**config.mk**
```make
export PLATFORM = asap7
export DESIGN_NAME = dma_desc_sched_flat
export DESIGN_NICKNAME = d
export VERILOG_FILES = /design/src/rtl/dma_desc_sched_if.sv /design/src/rtl/dma_desc_sched.sv /design/src/flat_wrapper.sv
export SDC_FILE = /design/constraint.sdc
export NUM_CORES = 2
export LEC_CHECK = 0
export ABC_CLOCK_PERIOD_IN_PS = 470
export BUFFER_PORTS_ARGS = -buffer_cell BUFx2_ASAP7_75t_R
export CORE_UTILIZATION = 35
export CORNER = BC
export CTS_BUF_LIST = BUFx8_ASAP7_75t_R
export DETAILED_ROUTE_END_ITERATION = 7
export PLACE_DENSITY = 0.52
export SYNTH_ARGS = -nofsm -noshare
export SYNTH_HDL_FRONTEND = slang
export SYNTH_SLANG_ARGS = --single-unit
```
**constraint.sdc**
```tcl
# times in ps, capacitances in fF
create_clock -name clk -period 470 [get_ports clk]
set_input_delay 47 -clock clk [delete_from_list [all_inputs] [get_ports clk]]
set_output_delay 47 -clock clk [all_outputs]
set_load 3 [all_outputs]
```
**src/rtl/dma_desc_sched_if.sv**
```systemverilog
// Descriptor push, streamer issue and completion signals between the DMA CSR
// block, the descriptor scheduler and the DMA streamer.
interface dma_desc_sched_if #(
    parameter int CHW     = 2,
    parameter int ADDR_W  = 32,
    parameter int BYTES_W = 32
);
    logic               push_valid;
    logic               push_ready;
    logic [CHW-1:0]     push_ch;
    logic [ADDR_W-1:0]  push_src;
    logic [ADDR_W-1:0]  push_dst;
    logic [BYTES_W-1:0] push_bytes;

    logic               issue_valid;
    logic               issue_ready;
    logic [CHW-1:0]     issue_ch;
    logic [ADDR_W-1:0]  issue_src;
    logic [ADDR_W-1:0]  issue_dst;
    logic [BYTES_W-1:0] issue_bytes;

    logic               done_valid;
    logic               done_err;

    // Scheduler view: accepts pushes, presents descriptors, receives completions.
    modport slave (
        input  push_valid, push_ch, push_src, push_dst, push_bytes,
        output push_ready,
        output issue_valid, issue_ch, issue_src, issue_dst, issue_bytes,
        input  issue_ready,
        input  done_valid, done_err
    );

    // CSR/streamer view: drives pushes, consumes descriptors, reports completions.
    modport master (
        output push_valid, push_ch, push_src, push_dst, push_bytes,
        input  push_ready,
        input  issue_valid, issue_ch, issue_src, issue_dst, issue_bytes,
        output issue_ready,
        output done_valid, done_err
    );
endinterface

```
**src/rtl/dma_desc_sched.sv**
```systemverilog
// Multi-channel DMA descriptor scheduler: per-channel circular descriptor
// queues, round-robin issue of one descriptor at a time to the streamer, and
// per-channel busy / level / sticky done and error interrupt status.
module dma_desc_sched #(
    parameter int  NUM_CH     = 4,
    parameter int  DESC_DEPTH = 4,
    parameter int  ADDR_W     = 32,
    parameter int  BYTES_W    = 32,
    localparam int CHW        = $clog2(NUM_CH > 1 ? NUM_CH : 2),
    localparam int LVLW       = $clog2(DESC_DEPTH) + 1
) (
    input  logic                   clk,
    input  logic                   rst_n,
    dma_desc_sched_if.slave        bus,
    input  logic [NUM_CH-1:0]      ch_flush,
    output logic [NUM_CH-1:0]      ch_busy,
    output logic [NUM_CH*LVLW-1:0] ch_level,
    output logic [NUM_CH-1:0]      irq_done,
    output logic [NUM_CH-1:0]      irq_err,
    input  logic [NUM_CH-1:0]      irq_clr
);

    typedef enum logic [1:0] {
        ST_IDLE  = 2'd0,
        ST_ISSUE = 2'd1,
        ST_WAIT  = 2'd2
    } state_t;

    state_t             state_r;
    state_t             state_s;
    logic [CHW-1:0]     rr_ptr_r;
    logic [CHW-1:0]     rr_next_s;

    logic               issue_valid_r;
    logic [CHW-1:0]     issue_ch_r;
    logic [ADDR_W-1:0]  issue_src_r;
    logic [ADDR_W-1:0]  issue_dst_r;
    logic [BYTES_W-1:0] issue_bytes_r;

    logic               grant_found_s;
    logic [CHW-1:0]     grant_s;
    logic               grant_vld_s;
    logic               pop_s;
    logic [CHW:0]       cand_sum_s;
    logic [CHW-1:0]     cand_s;

    logic               push_ready_s;
    logic               push_fire_s;
    logic               push_zero_s;
    logic               push_q_s;
    logic               done_evt_s;

    logic [LVLW-1:0]    level_s      [NUM_CH];
    logic [ADDR_W-1:0]  head_src_s   [NUM_CH];
    logic [ADDR_W-1:0]  head_dst_s   [NUM_CH];
    logic [BYTES_W-1:0] head_bytes_s [NUM_CH];
    logic [NUM_CH-1:0]  eligible_s;
    logic [NUM_CH-1:0]  full_s;
    logic [NUM_CH-1:0]  done_set_s;
    logic [NUM_CH-1:0]  err_set_s;
    logic [(1<<CHW)-1:0] block_s;

    logic [NUM_CH-1:0]  irq_done_r;
    logic [NUM_CH-1:0]  irq_err_r;

    // Out-of-range channel codes are permanently blocked so push_ready can
    // index the full CHW-bit space directly.
    for (genvar g = 0; g < (1 << CHW); g++) begin : g_block
        if (g < NUM_CH) begin : g_real
            assign block_s[g] = full_s[g] | ch_flush[g];
        end else begin : g_pad
            assign block_s[g] = 1'b1;
        end
    end

    assign push_ready_s = ~block_s[bus.push_ch];
    assign push_fire_s  = bus.push_valid & push_ready_s;
    assign push_zero_s  = (bus.push_bytes == {BYTES_W{1'b0}});
    assign push_q_s     = push_fire_s & ~push_zero_s;
    assign done_evt_s   = (state_r == ST_WAIT) & bus.done_valid;

    for (genvar g = 0; g < NUM_CH; g++) begin : g_ch
        logic [LVLW-1:0]    wr_ptr_r;
        logic [LVLW-1:0]    rd_ptr_r;
        logic [ADDR_W-1:0]  src_mem_r   [DESC_DEPTH];
        logic [ADDR_W-1:0]  dst_mem_r   [DESC_DEPTH];
        logic [BYTES_W-1:0] bytes_mem_r [DESC_DEPTH];
        logic               is_issue_ch_s;
        logic               push_here_s;
        logic               pop_here_s;
        logic               keep_s;

        assign is_issue_ch_s = (issue_ch_r == CHW'(g));
        assign push_here_s   = push_q_s & (bus.push_ch == CHW'(g));
        assign pop_here_s    = pop_s & is_issue_ch_s;
        // The head currently presented to the streamer survives a flush.
        assign keep_s        = (state_r == ST_ISSUE) & is_issue_ch_s;

        // Queue pointers: flush collapses the queue to the presented head, pop advances the read side.
        always_ff @(posedge clk or negedge rst_n) begin
            if (!rst_n) begin
                wr_ptr_r <= {LVLW{1'b0}};
                rd_ptr_r <= {LVLW{1'b0}};
            end else begin
                if (ch_flush[g]) begin
                    wr_ptr_r <= rd_ptr_r + LVLW'(keep_s);
                end else if (push_here_s) begin
                    wr_ptr_r <= wr_ptr_r + LVLW'(1);
                end else begin
                    wr_ptr_r <= wr_ptr_r;
                end
                if (pop_here_s) begin
                    rd_ptr_r <= rd_ptr_r + LVLW'(1);
                end else begin
                    rd_ptr_r <= rd_ptr_r;
                end
            end
        end

        // Descriptor storage; contents are only meaningful between the pointers.
        always_ff @(posedge clk) begin
            if (push_here_s) begin
                src_mem_r[wr_ptr_r[LVLW-2:0]]   <= bus.push_src;
                dst_mem_r[wr_ptr_r[LVLW-2:0]]   <= bus.push_dst;
                bytes_mem_r[wr_ptr_r[LVLW-2:0]] <= bus.push_bytes;
            end
        end

        assign level_s[g]      = wr_ptr_r - rd_ptr_r;
        assign head_src_s[g]   = src_mem_r[rd_ptr_r[LVLW-2:0]];
        assign head_dst_s[g]   = dst_mem_r[rd_ptr_r[LVLW-2:0]];
        assign head_bytes_s[g] = bytes_mem_r[rd_ptr_r[LVLW-2:0]];
        assign full_s[g]       = (level_s[g] == LVLW'(DESC_DEPTH));
        // A channel being flushed this cycle is not granted, so a flush never
        // races with a fresh grant of the entry it discards.
        assign eligible_s[g]   = (level_s[g] != {LVLW{1'b0}}) & ~ch_flush[g];
        assign ch_level[g*LVLW +: LVLW] = level_s[g];
        assign ch_busy[g]      = (level_s[g] != {LVLW{1'b0}}) | ((state_r != ST_IDLE) & is_issue_ch_s);
        assign done_set_s[g]   = done_evt_s & ~bus.done_err & is_issue_ch_s & (level_s[g] == {LVLW{1'b0}});
        assign err_set_s[g]    = (done_evt_s & bus.done_err & is_issue_ch_s)
                               | (push_fire_s & push_zero_s & (bus.push_ch == CHW'(g)));
    end

    // Round-robin search: first eligible channel at or after the RR pointer, wrapping.
    always_comb begin
        grant_found_s = 1'b0;
        grant_s       = {CHW{1'b0}};
        cand_sum_s    = {(CHW+1){1'b0}};
        cand_s        = {CHW{1'b0}};
        for (int k = 0; k < NUM_CH; k++) begin
            cand_sum_s = {1'b0, rr_ptr_r} + (CHW+1)'(k);
            cand_s     = (cand_sum_s >= (CHW+1)'(NUM_CH)) ? CHW'(cand_sum_s - (CHW+1)'(NUM_CH))
                                                          : CHW'(cand_sum_s);
            if (!grant_found_s && eligible_s[cand_s]) begin
                grant_found_s = 1'b1;
                grant_s       = cand_s;
            end else begin
                grant_found_s = grant_found_s;
            end
        end
    end

    assign rr_next_s = (grant_s == CHW'(NUM_CH - 1)) ? {CHW{1'b0}} : (grant_s + CHW'(1));

    // FSM next state: grant in IDLE, pop on handshake in ISSUE, return on completion in WAIT.
    always_comb begin
        state_s     = state_r;
        grant_vld_s = 1'b0;
        pop_s       = 1'b0;
        case (state_r)
            ST_IDLE: begin
                if (grant_found_s) begin
                    grant_vld_s = 1'b1;
                    state_s     = ST_ISSUE;
                end else begin
                    state_s     = ST_IDLE;
                end
            end
            ST_ISSUE: begin
                if (bus.issue_ready) begin
                    pop_s   = 1'b1;
                    state_s = ST_WAIT;
                end else begin
                    state_s = ST_ISSUE;
                end
            end
            ST_WAIT: begin
                if (bus.done_valid) begin
                    state_s = ST_IDLE;
                end else begin
                    state_s = ST_WAIT;
                end
            end
            default: begin
                state_s = ST_IDLE;
            end
        endcase
    end

    // FSM state register.
    always_ff @(posedge clk or negedge rst_n) begin
        if (!rst_n) begin
            state_r <= ST_IDLE;
        end else begin
            state_r <= state_s;
        end
    end

    // Issue register: load the granted head, hold until handshake, advance RR pointer on grant.
    always_ff @(posedge clk or negedge rst_n) begin
        if (!rst_n) begin
            issue_valid_r <= 1'b0;
            issue_ch_r    <= {CHW{1'b0}};
            issue_src_r   <= {ADDR_W{1'b0}};
            issue_dst_r   <= {ADDR_W{1'b0}};
            issue_bytes_r <= {BYTES_W{1'b0}};
            rr_ptr_r      <= {CHW{1'b0}};
        end else if (grant_vld_s) begin
            issue_valid_r <= 1'b1;
            issue_ch_r    <= grant_s;
            issue_src_r   <= head_src_s[grant_s];
            issue_dst_r   <= head_dst_s[grant_s];
            issue_bytes_r <= head_bytes_s[grant_s];
            rr_ptr_r      <= rr_next_s;
        end else if (pop_s) begin
            issue_valid_r <= 1'b0;
        end else begin
            issue_valid_r <= issue_valid_r;
        end
    end

    // Sticky interrupts: a set in the same cycle as a clear wins.
    always_ff @(posedge clk or negedge rst_n) begin
        if (!rst_n) begin
            irq_done_r <= {NUM_CH{1'b0}};
            irq_err_r  <= {NUM_CH{1'b0}};
        end else begin
            irq_done_r <= (irq_done_r & ~irq_clr) | done_set_s;
            irq_err_r  <= (irq_err_r & ~irq_clr) | err_set_s;
        end
    end

    assign bus.push_ready  = push_ready_s;
    assign bus.issue_valid = issue_valid_r;
    assign bus.issue_ch    = issue_ch_r;
    assign bus.issue_src   = issue_src_r;
    assign bus.issue_dst   = issue_dst_r;
    assign bus.issue_bytes = issue_bytes_r;
    assign irq_done        = irq_done_r;
    assign irq_err         = irq_err_r;

endmodule

```
**src/flat_wrapper.sv**
```systemverilog
// flat-port wrapper written by rule: the top's interface ports become plain ports
module dma_desc_sched_flat 
#(
    parameter int  NUM_CH     = 4,
    parameter int  DESC_DEPTH = 4,
    parameter int  ADDR_W     = 32,
    parameter int  BYTES_W    = 32,
    localparam int CHW        = $clog2(NUM_CH > 1 ? NUM_CH : 2),
    localparam int LVLW       = $clog2(DESC_DEPTH) + 1
)
  (clk, rst_n, ch_flush, ch_busy, ch_level, irq_done, irq_err, irq_clr, bus_push_valid, bus_push_ch, bus_push_src, bus_push_dst, bus_push_bytes, bus_push_ready, bus_issue_valid, bus_issue_ch, bus_issue_src, bus_issue_dst, bus_issue_bytes, bus_issue_ready, bus_done_valid, bus_done_err);
  dma_desc_sched_if #(.CHW(2), .ADDR_W(ADDR_W), .BYTES_W(BYTES_W)) bus_i ();
  input  logic clk;
  input  logic rst_n;
  input  logic [NUM_CH-1:0] ch_flush;
  output logic [NUM_CH-1:0] ch_busy;
  output logic [NUM_CH*LVLW-1:0] ch_level;
  output logic [NUM_CH-1:0] irq_done;
  output logic [NUM_CH-1:0] irq_err;
  input  logic [NUM_CH-1:0] irq_clr;
  input wire logic [$bits(bus_i.push_valid)-1:0] bus_push_valid;
  input wire logic [$bits(bus_i.push_ch)-1:0] bus_push_ch;
  input wire logic [$bits(bus_i.push_src)-1:0] bus_push_src;
  input wire logic [$bits(bus_i.push_dst)-1:0] bus_push_dst;
  input wire logic [$bits(bus_i.push_bytes)-1:0] bus_push_bytes;
  output wire logic [$bits(bus_i.push_ready)-1:0] bus_push_ready;
  output wire logic [$bits(bus_i.issue_valid)-1:0] bus_issue_valid;
  output wire logic [$bits(bus_i.issue_ch)-1:0] bus_issue_ch;
  output wire logic [$bits(bus_i.issue_src)-1:0] bus_issue_src;
  output wire logic [$bits(bus_i.issue_dst)-1:0] bus_issue_dst;
  output wire logic [$bits(bus_i.issue_bytes)-1:0] bus_issue_bytes;
  input wire logic [$bits(bus_i.issue_ready)-1:0] bus_issue_ready;
  input wire logic [$bits(bus_i.done_valid)-1:0] bus_done_valid;
  input wire logic [$bits(bus_i.done_err)-1:0] bus_done_err;
  assign bus_i.push_valid = bus_push_valid;
  assign bus_i.push_ch = bus_push_ch;
  assign bus_i.push_src = bus_push_src;
  assign bus_i.push_dst = bus_push_dst;
  assign bus_i.push_bytes = bus_push_bytes;
  assign bus_push_ready = bus_i.push_ready;
  assign bus_issue_valid = bus_i.issue_valid;
  assign bus_issue_ch = bus_i.issue_ch;
  assign bus_issue_src = bus_i.issue_src;
  assign bus_issue_dst = bus_i.issue_dst;
  assign bus_issue_bytes = bus_i.issue_bytes;
  assign bus_i.issue_ready = bus_issue_ready;
  assign bus_i.done_valid = bus_done_valid;
  assign bus_i.done_err = bus_done_err;
  dma_desc_sched #(.NUM_CH(NUM_CH), .DESC_DEPTH(DESC_DEPTH), .ADDR_W(ADDR_W), .BYTES_W(BYTES_W)) u_core (.clk(clk), .rst_n(rst_n), .bus(bus_i), .ch_flush(ch_flush), .ch_busy(ch_busy), .ch_level(ch_level), .irq_done(irq_done), .irq_err(irq_err), .irq_clr(irq_clr));
endmodule
```
Word level (Yosys, flattened, before mapping)
Memories as Yosys holds them, arrays and structs flattened.
Cells that the tools add are included.
- register bits after elaboration: 135
- RAM bits: 1536
- bits of input ports: 112
- output and inout port bits: 124
- logic and storage cells: 225
- memories kept: 12
- memories (memory ; depth ; bits a word ; rd ports ; clocked after memory_dff ; wr ports ; line ; source):
    u_core.g_ch[0].bytes_mem_r ; 4 ; 32 ; 1 ; 0 ; 1 ; dma_desc_sched.sv:87 ; logic [BYTES_W-1:0] bytes_mem_r [DESC_DEPTH];
    u_core.g_ch[0].dst_mem_r ; 4 ; 32 ; 1 ; 0 ; 1 ; dma_desc_sched.sv:86 ; logic [ADDR_W-1:0] dst_mem_r [DESC_DEPTH];
    u_core.g_ch[0].src_mem_r ; 4 ; 32 ; 1 ; 0 ; 1 ; dma_desc_sched.sv:85 ; logic [ADDR_W-1:0] src_mem_r [DESC_DEPTH];
    u_core.g_ch[1].bytes_mem_r ; 4 ; 32 ; 1 ; 0 ; 1 ; dma_desc_sched.sv:87 ;
    u_core.g_ch[1].dst_mem_r ; 4 ; 32 ; 1 ; 0 ; 1 ; dma_desc_sched.sv:86 ;
    u_core.g_ch[1].src_mem_r ; 4 ; 32 ; 1 ; 0 ; 1 ; dma_desc_sched.sv:85 ;
    +6 memories ; - ; - ; - ; - ; - ; - ;
- add/subtract/negate cells: 24
- $lt $le $gt $ge: 10
- eq/ne operators: 13
- mux-type cells: 58
- bitwise operators: 67
- reduce and logical (&&, ||, !) cells: 24
- operator list (kind ; number):
    $bmux 32 s2 ; 3
    $mux 32 ; 6
    $and 1x1->1 ; 42
    $logic_not 32->1 ; 1
    $add 3x1->3 const B ; 8
    $mux 1 ; 24
    $mux 3 ; 8
    $mux 2 ; 11
    $lt 2x3->1 const B ; 5
    $add 3x1->3 ; 4
    $eq 2x2->1 const B ; 6
    $eq 3x3->1 const B ; 4
    $ge 3x3->1 const B ; 4
    $logic_not 3->1 ; 4
    $or 1x1->1 ; 12
    $reduce_bool 2->1 ; 6
    $reduce_bool 3->1 ; 4
    $sub 3x3->3 ; 4
    $bmux 1 s2 ; 5
    $and 4x4->4 ; 2
    $or 4x4->4 ; 2
    $sub 2x1->2 const B ; 4
    $not 1->1 ; 7
    $add 2x2->3 const B ; 2
    10 further kinds ; 18

Logic depth before layout (Yosys ltp)
- depth in word-level cells: 19
- depth in mapped cells: 19
- gate-level depth less buffers: 12

Worst setup path after synthesis
No wires, ideal clock.
- path type: reg-to-reg
- start point: register u_core.g_ch[1].rd_ptr_r[0]
- end point: memory u_core.g_ch[3].dst_mem_r[2][22]
- setup time: 15.1 ps
- arrival time: 427.1 ps
- required time: 454.9 ps
- path slack: 27.8 ps
- stages on the path, launching flop included: 17
- buffers on the path: 6
- period minus slack after synthesis: 442.2 ps
- cells stage by stage: DFFASRHQNx1 > BUFx2 > INVx1 > BUFx2 > BUFx2 > AND2x2 > FAx1 > NOR2x1 > AO21x1 > AND4x2 > INVx2 > AND5x1 > BUFx2 > AND2x2 > BUFx3 > BUFx2 > OA21x2
- cells in the longest elaborated chain, start to end: 11
- ends and longest elaborated chain (what ; line ; source):
    from (decl) ; dma_desc_sched.sv:84 ; logic [LVLW-1:0] rd_ptr_r;
    from (signal assigned) ; dma_desc_sched.sv:103 ; rd_ptr_r <= {LVLW{1'b0}};
    from (signal assigned) ; dma_desc_sched.sv:113 ; rd_ptr_r <= rd_ptr_r + LVLW'(1);
    from (signal assigned) ; dma_desc_sched.sv:115 ; rd_ptr_r <= rd_ptr_r;
    $sub 3x3->3 ; dma_desc_sched.sv:129 ; assign level_s[g] = wr_ptr_r - rd_ptr_r;
    via ch_level[4] ; flat_wrapper.sv:17 ; output logic [NUM_CH*LVLW-1:0] ch_level;
    $eq 3x3->1 ; dma_desc_sched.sv:133 ; assign full_s[g] = (level_s[g] == LVLW'(DESC_DEPTH));
    $or 1x1->1 ; dma_desc_sched.sv:70 ; assign block_s[g] = full_s[g] | ch_flush[g];
    $bmux 1 s2 ; dma_desc_sched.sv:76 ; assign push_ready_s = ~block_s[bus.push_ch];
    $mux 1 (implied by the code) ; dma_desc_sched.sv:76 ;
    $not 1->1 ; dma_desc_sched.sv:76 ;
    $and 1x1->1 ; dma_desc_sched.sv:77 ; assign push_fire_s = bus.push_valid & push_ready_s;
    $and 1x1->1 ; dma_desc_sched.sv:79 ; assign push_q_s = push_fire_s & ~push_zero_s;
    $and 1x1->1 ; dma_desc_sched.sv:94 ; assign push_here_s = push_q_s & (bus.push_ch == CHW'(g));
    $mux 1 ; dma_desc_sched.sv:122 ; if (push_here_s) begin
    $mux 1 (implied by the code) ; dma_desc_sched.sv:124 ; dst_mem_r[wr_ptr_r[LVLW-2:0]] <= bus.push_dst;
    to (decl) ; dma_desc_sched.sv:86 ;
The timed path passes the listed nets, and every way through them passes these cells. The select of a mux whose other input is x is not followed.

Worst setup path after layout
- start point: register u_core.g_ch[2].rd_ptr_r[0]
- end point: memory u_core.g_ch[2].dst_mem_r[0][14]
- cells in the longest elaborated chain, start to end: 11
- ends and longest elaborated chain (what ; line):
    from (decl) ; dma_desc_sched.sv:84
    from (signal assigned) ; dma_desc_sched.sv:103
    from (signal assigned) ; dma_desc_sched.sv:113
    from (signal assigned) ; dma_desc_sched.sv:115
    $sub 3x3->3 ; dma_desc_sched.sv:129
    $eq 3x3->1 ; dma_desc_sched.sv:133
    $or 1x1->1 ; dma_desc_sched.sv:70
    $bmux 1 s2 ; dma_desc_sched.sv:76
    $mux 1 (implied by the code) ; dma_desc_sched.sv:76
    $not 1->1 ; dma_desc_sched.sv:76
    $and 1x1->1 ; dma_desc_sched.sv:77
    $and 1x1->1 ; dma_desc_sched.sv:79
    $and 1x1->1 ; dma_desc_sched.sv:94
    $mux 1 ; dma_desc_sched.sv:122
    $mux 1 (implied by the code) ; dma_desc_sched.sv:124
    to (decl) ; dma_desc_sched.sv:86
No other way between the ends. The select of a mux whose other input is x is not followed.

==> reports/qor.csv <==
metric,value,unit
status,"finished, violations left",
failing checks,max-slew violations,
Final Setup Violations,0,
die width,61.72,um
# IOs,236,
leak pwr,0.7668,uW
fin crit share,0.9457,
Initial DRC Count,2000,
Crit path largest cell delay,50,ps
Pre-Repair DR Iteration Count,5,
Detailed Route WL,37580,um
CP cell instances,INVx3 > AND2x2 > FAx1 > XNOR2x2 > XNOR2x2 > INVx2 > AO21x1 > AND4x2 > INVx2 > AND5x2 > AND2x2 > BUFx6f > BUFx16f > AO21x1,
global route overflow,0,
WL/cell,3.492,um
buffer and inverter count on the worst path,5,
full die area,3809,um^2
num rows,220,
port bufs,235,
Final Hold Viols,0,
vias in the first global route,82269,
Syn Area/Cell,0.1303,um^2
insertion delay to the later sink of the worst-skew pair,102,ps
CTS tree,done,
DRC,0,
Final Wtd Congestion,0.5645,
Max transition margin,-0.2264,
Ys Warns,1,
Netlist cell types,38,
Sink Count,1671,
Multi-input gate area,640.5,um^2
Worst Path Required,564,ps
Worst Max-Slew Pin Slew,392.5,ps
post-cts gate resize count,0,
Synth Cell Area,1248,um^2
"flops & latches, synth",1671,
TNS Setup,0,ps
Initial Utilization,0.3522,
PD cells,26340,nW/um^2
minimum hold slack,16.75,ps
Layout Nets,10058,
critical path capture point type,register,
layout cell share with drive strength beyond 1,0.2955,
Final Skew,8.476,ps
hold buffers post-CTS,459,
sequential element share of the synthesized area,0.3998,
Critical Path Fanout Max,42,
"Clk pin slew, worst setup/hold paths",12,ps
core area,3544,um^2
Post-CTS Setup Bufs,0,
# H-tree levels,4,
vias per cell,8.751,
Max Cap Violations,0,
Routed Antenna Nets,0,
critical setup path kind,reg2reg,
fmax,2250,MHz
Vias,94183,
Seq. cell area,499.1,um^2
# fillers,16630,
Worst VDD drop,7804,uV
Critical Path AT,539,ps
post-route minimum period,444.5,ps
total CTS buffers,204,
DP HPWL,22850,um
Total Power,35290,uW
Layout Area Growth over Synthesis,7.345,%
clk buf depth,4,
GR Util All Layers,0.1135,
Critical-path top delay cell,DFFASRHQNx1,
Syn Inst Count,9578,
largest net degree at the start of global routing,101,
Worst setup SP type,register,
RSZ-0062 raised after global routing,no,
Top delay family on crit path,simple AND/OR/NAND/NOR gates,
Hold Path Class,in2reg,
Die Y,61.72,um
max-slew violation count,65,
number of diodes,0,
CTS root buffer,BUFx8,
global-route wire length before repair,53300,um
tightest hold or removal path: cells and delay by family:
family / cells / cell delay, ps
compound gates: 1 / 22
buf+inv: 4 / 57
cell usage after synthesis:
cell type	count	area, um^2
NAND2x1	593	51.88
AO211x2	192	44.79
OR4x1	9	0.9185
FAx1	4	0.8165
BUFx3	80	6.998
NOR2x1	624	54.59
BUFx2	957	69.77
AO21x1	1306	114.2
AND4x2	1	0.1166
DFFHQNx1	1536	447.9
AO22x1	1	0.1312
AND2x2	291	25.46
AOI21x1	933	108.8
XNOR2x2	37	5.934
AND3x1	15	1.312
OAI21x1	5	0.5832
AO222x2	4	0.6998
AND5x2	1	0.2916
XNOR2x1	1	0.1750
DFFASRHQNx1	135	51.18
INVx1	756	33.07
OR5x1	8	0.9331
OA21x2	394	40.21
INVx2	3	0.1750
BUFx5	1	0.1166
AND2x4	1	0.1458
OR3x1	494	43.22
AO32x1	3	0.3499
AND5x1	10	1.166
AOI211x1	96	16.80
AO221x1	97	14.14
TIEHIx1	1	0.04374
AOI221x1	1	0.2041
BUFx6f	4	0.5832
AND4x1	301	30.72
XOR2x2	4	0.6415
OA211x2	674	78.62
OR2x2	5	0.4374
cell families (layout without fill, tap and decap cells):
logic type,after synthesis,in the layout,synth area share
flip-flops,1671,1671,0.3998
adder cells (fa/ha/maj),4,4,0.0006541
XOR/XNOR,42,42,0.005408
AND/OR/NAND/NOR,2353,2353,0.1692
AO/OA/AOI/OAI,3706,3706,0.3362
other,1,135,0.00003504
buffers and inverters,1801,2189,0.08869
area by class of cell:
type / count / share of cell area
Tie cell: 135 / 0.004407
Clock buffer: 256 / 0.03343
Tap cell: 662 / 0.01441
Sequential cell: 1671 / 0.3725
Multi-Input combinational cell: 6105 / 0.4780
Timing Repair Buffer: 1066 / 0.06833
Inverter: 759 / 0.02492
Clock inverter: 108 / 0.003983
per-layer routing:
layer  track usage  up-vias  wire [um]
M2          0.2711    54381      14920
M1               -    33743          -
M5         0.01850        2        868
M3          0.2407     5429      18730
M4         0.01936      628       3051
M7               0        -          0
M6               0        0          4
cell usage in the layout (no fill, tap or decap), drive strengths merged:
cell / instances
OAI21: 5
AO22: 1
XOR2: 4
OR3: 494
AOI211: 96
XNOR2: 38
OR2: 5
DFFHQN: 1536
NAND2: 593
AND5: 11
OA21: 394
NOR2: 624
INV: 867
AOI221: 1
AND4: 302
AO21: 1306
OR4: 9
FA: 4
TIEHI: 135
AND3: 15
OA211: 674
AOI21: 933
OR5: 8
AO211: 192
AO221: 97
DFFASRHQN: 135
BUF: 1322
AO32: 3
AO222: 4
AND2: 292
final timing paths:
| kind | from | to | slack, ps | depth (start not counted) |
|---|---|---|---|---|
| max | u_core.g_ch[2].rd_ptr_r[0]$_DFFE_PN0P_ | u_core.g_ch[2].dst_mem_r[0][14]$_DFFE_PP_ | 26 | 14 |
| min | bus_push_dst[11] | u_core.g_ch[2].dst_mem_r[3][11]$_DFFE_PP_ | 17 | 5 |
| max reg2reg | u_core.g_ch[2].rd_ptr_r[0]$_DFFE_PN0P_ | u_core.g_ch[2].dst_mem_r[0][14]$_DFFE_PP_ | 26 | 14 |
| min reg2reg | u_core.g_ch[2].bytes_mem_r[1][15]$_DFFE_PP_ | u_core.g_ch[2].bytes_mem_r[1][15]$_DFFE_PP_ | 45 | 2 |
| max in group asynchronous | rst_n | u_core.bus.issue_bytes[31]$_DFFE_PN0P_ | 389 | 5 |
| min in group asynchronous | rst_n | u_core.bus.issue_src[16]$_DFFE_PN0P_ | 17 | 5 |
registers in the layout (all words and copies together), names as in the netlist:
name,cells
u_core.g_ch.bytes_mem_r,512
u_core.g_ch.dst_mem_r,512
u_core.g_ch.src_mem_r,512
u_core.bus.issue_bytes,32
u_core.bus.issue_dst,32
u_core.bus.issue_src,32
u_core.g_ch.rd_ptr_r,12
u_core.g_ch.wr_ptr_r,12
u_core.irq_done,4
u_core.irq_err,4
u_core.bus.issue_ch,2
u_core.rr_ptr_r,2
u_core.state_r,2
u_core.bus.issue_valid,1
stage by stage:
stage	utilization	instances	instance area (um^2)	worst slack, ps
after floorplan	-	9712	1254	27.82
after global placement	0.3542	9936	1255	45.40
after detailed placement	0.3542	9936	1255	45.09
after CTS	0.3777	10759	1339	27.33
after global routing	0.3780	10762	1340	21.00
final	0.3780	10762	1340	25.52
report_power, final:
group          total (uW)  internal (uW)  switching (uW)  leakage [uW]
sequential          12400          10400            2030         0.244
clock                4570           2500            2070        0.0414
combinational       18300           8790            9510         0.482
total               35300          21700           13600         0.767
No activity file was read; power rests on OpenSTA's default activity.
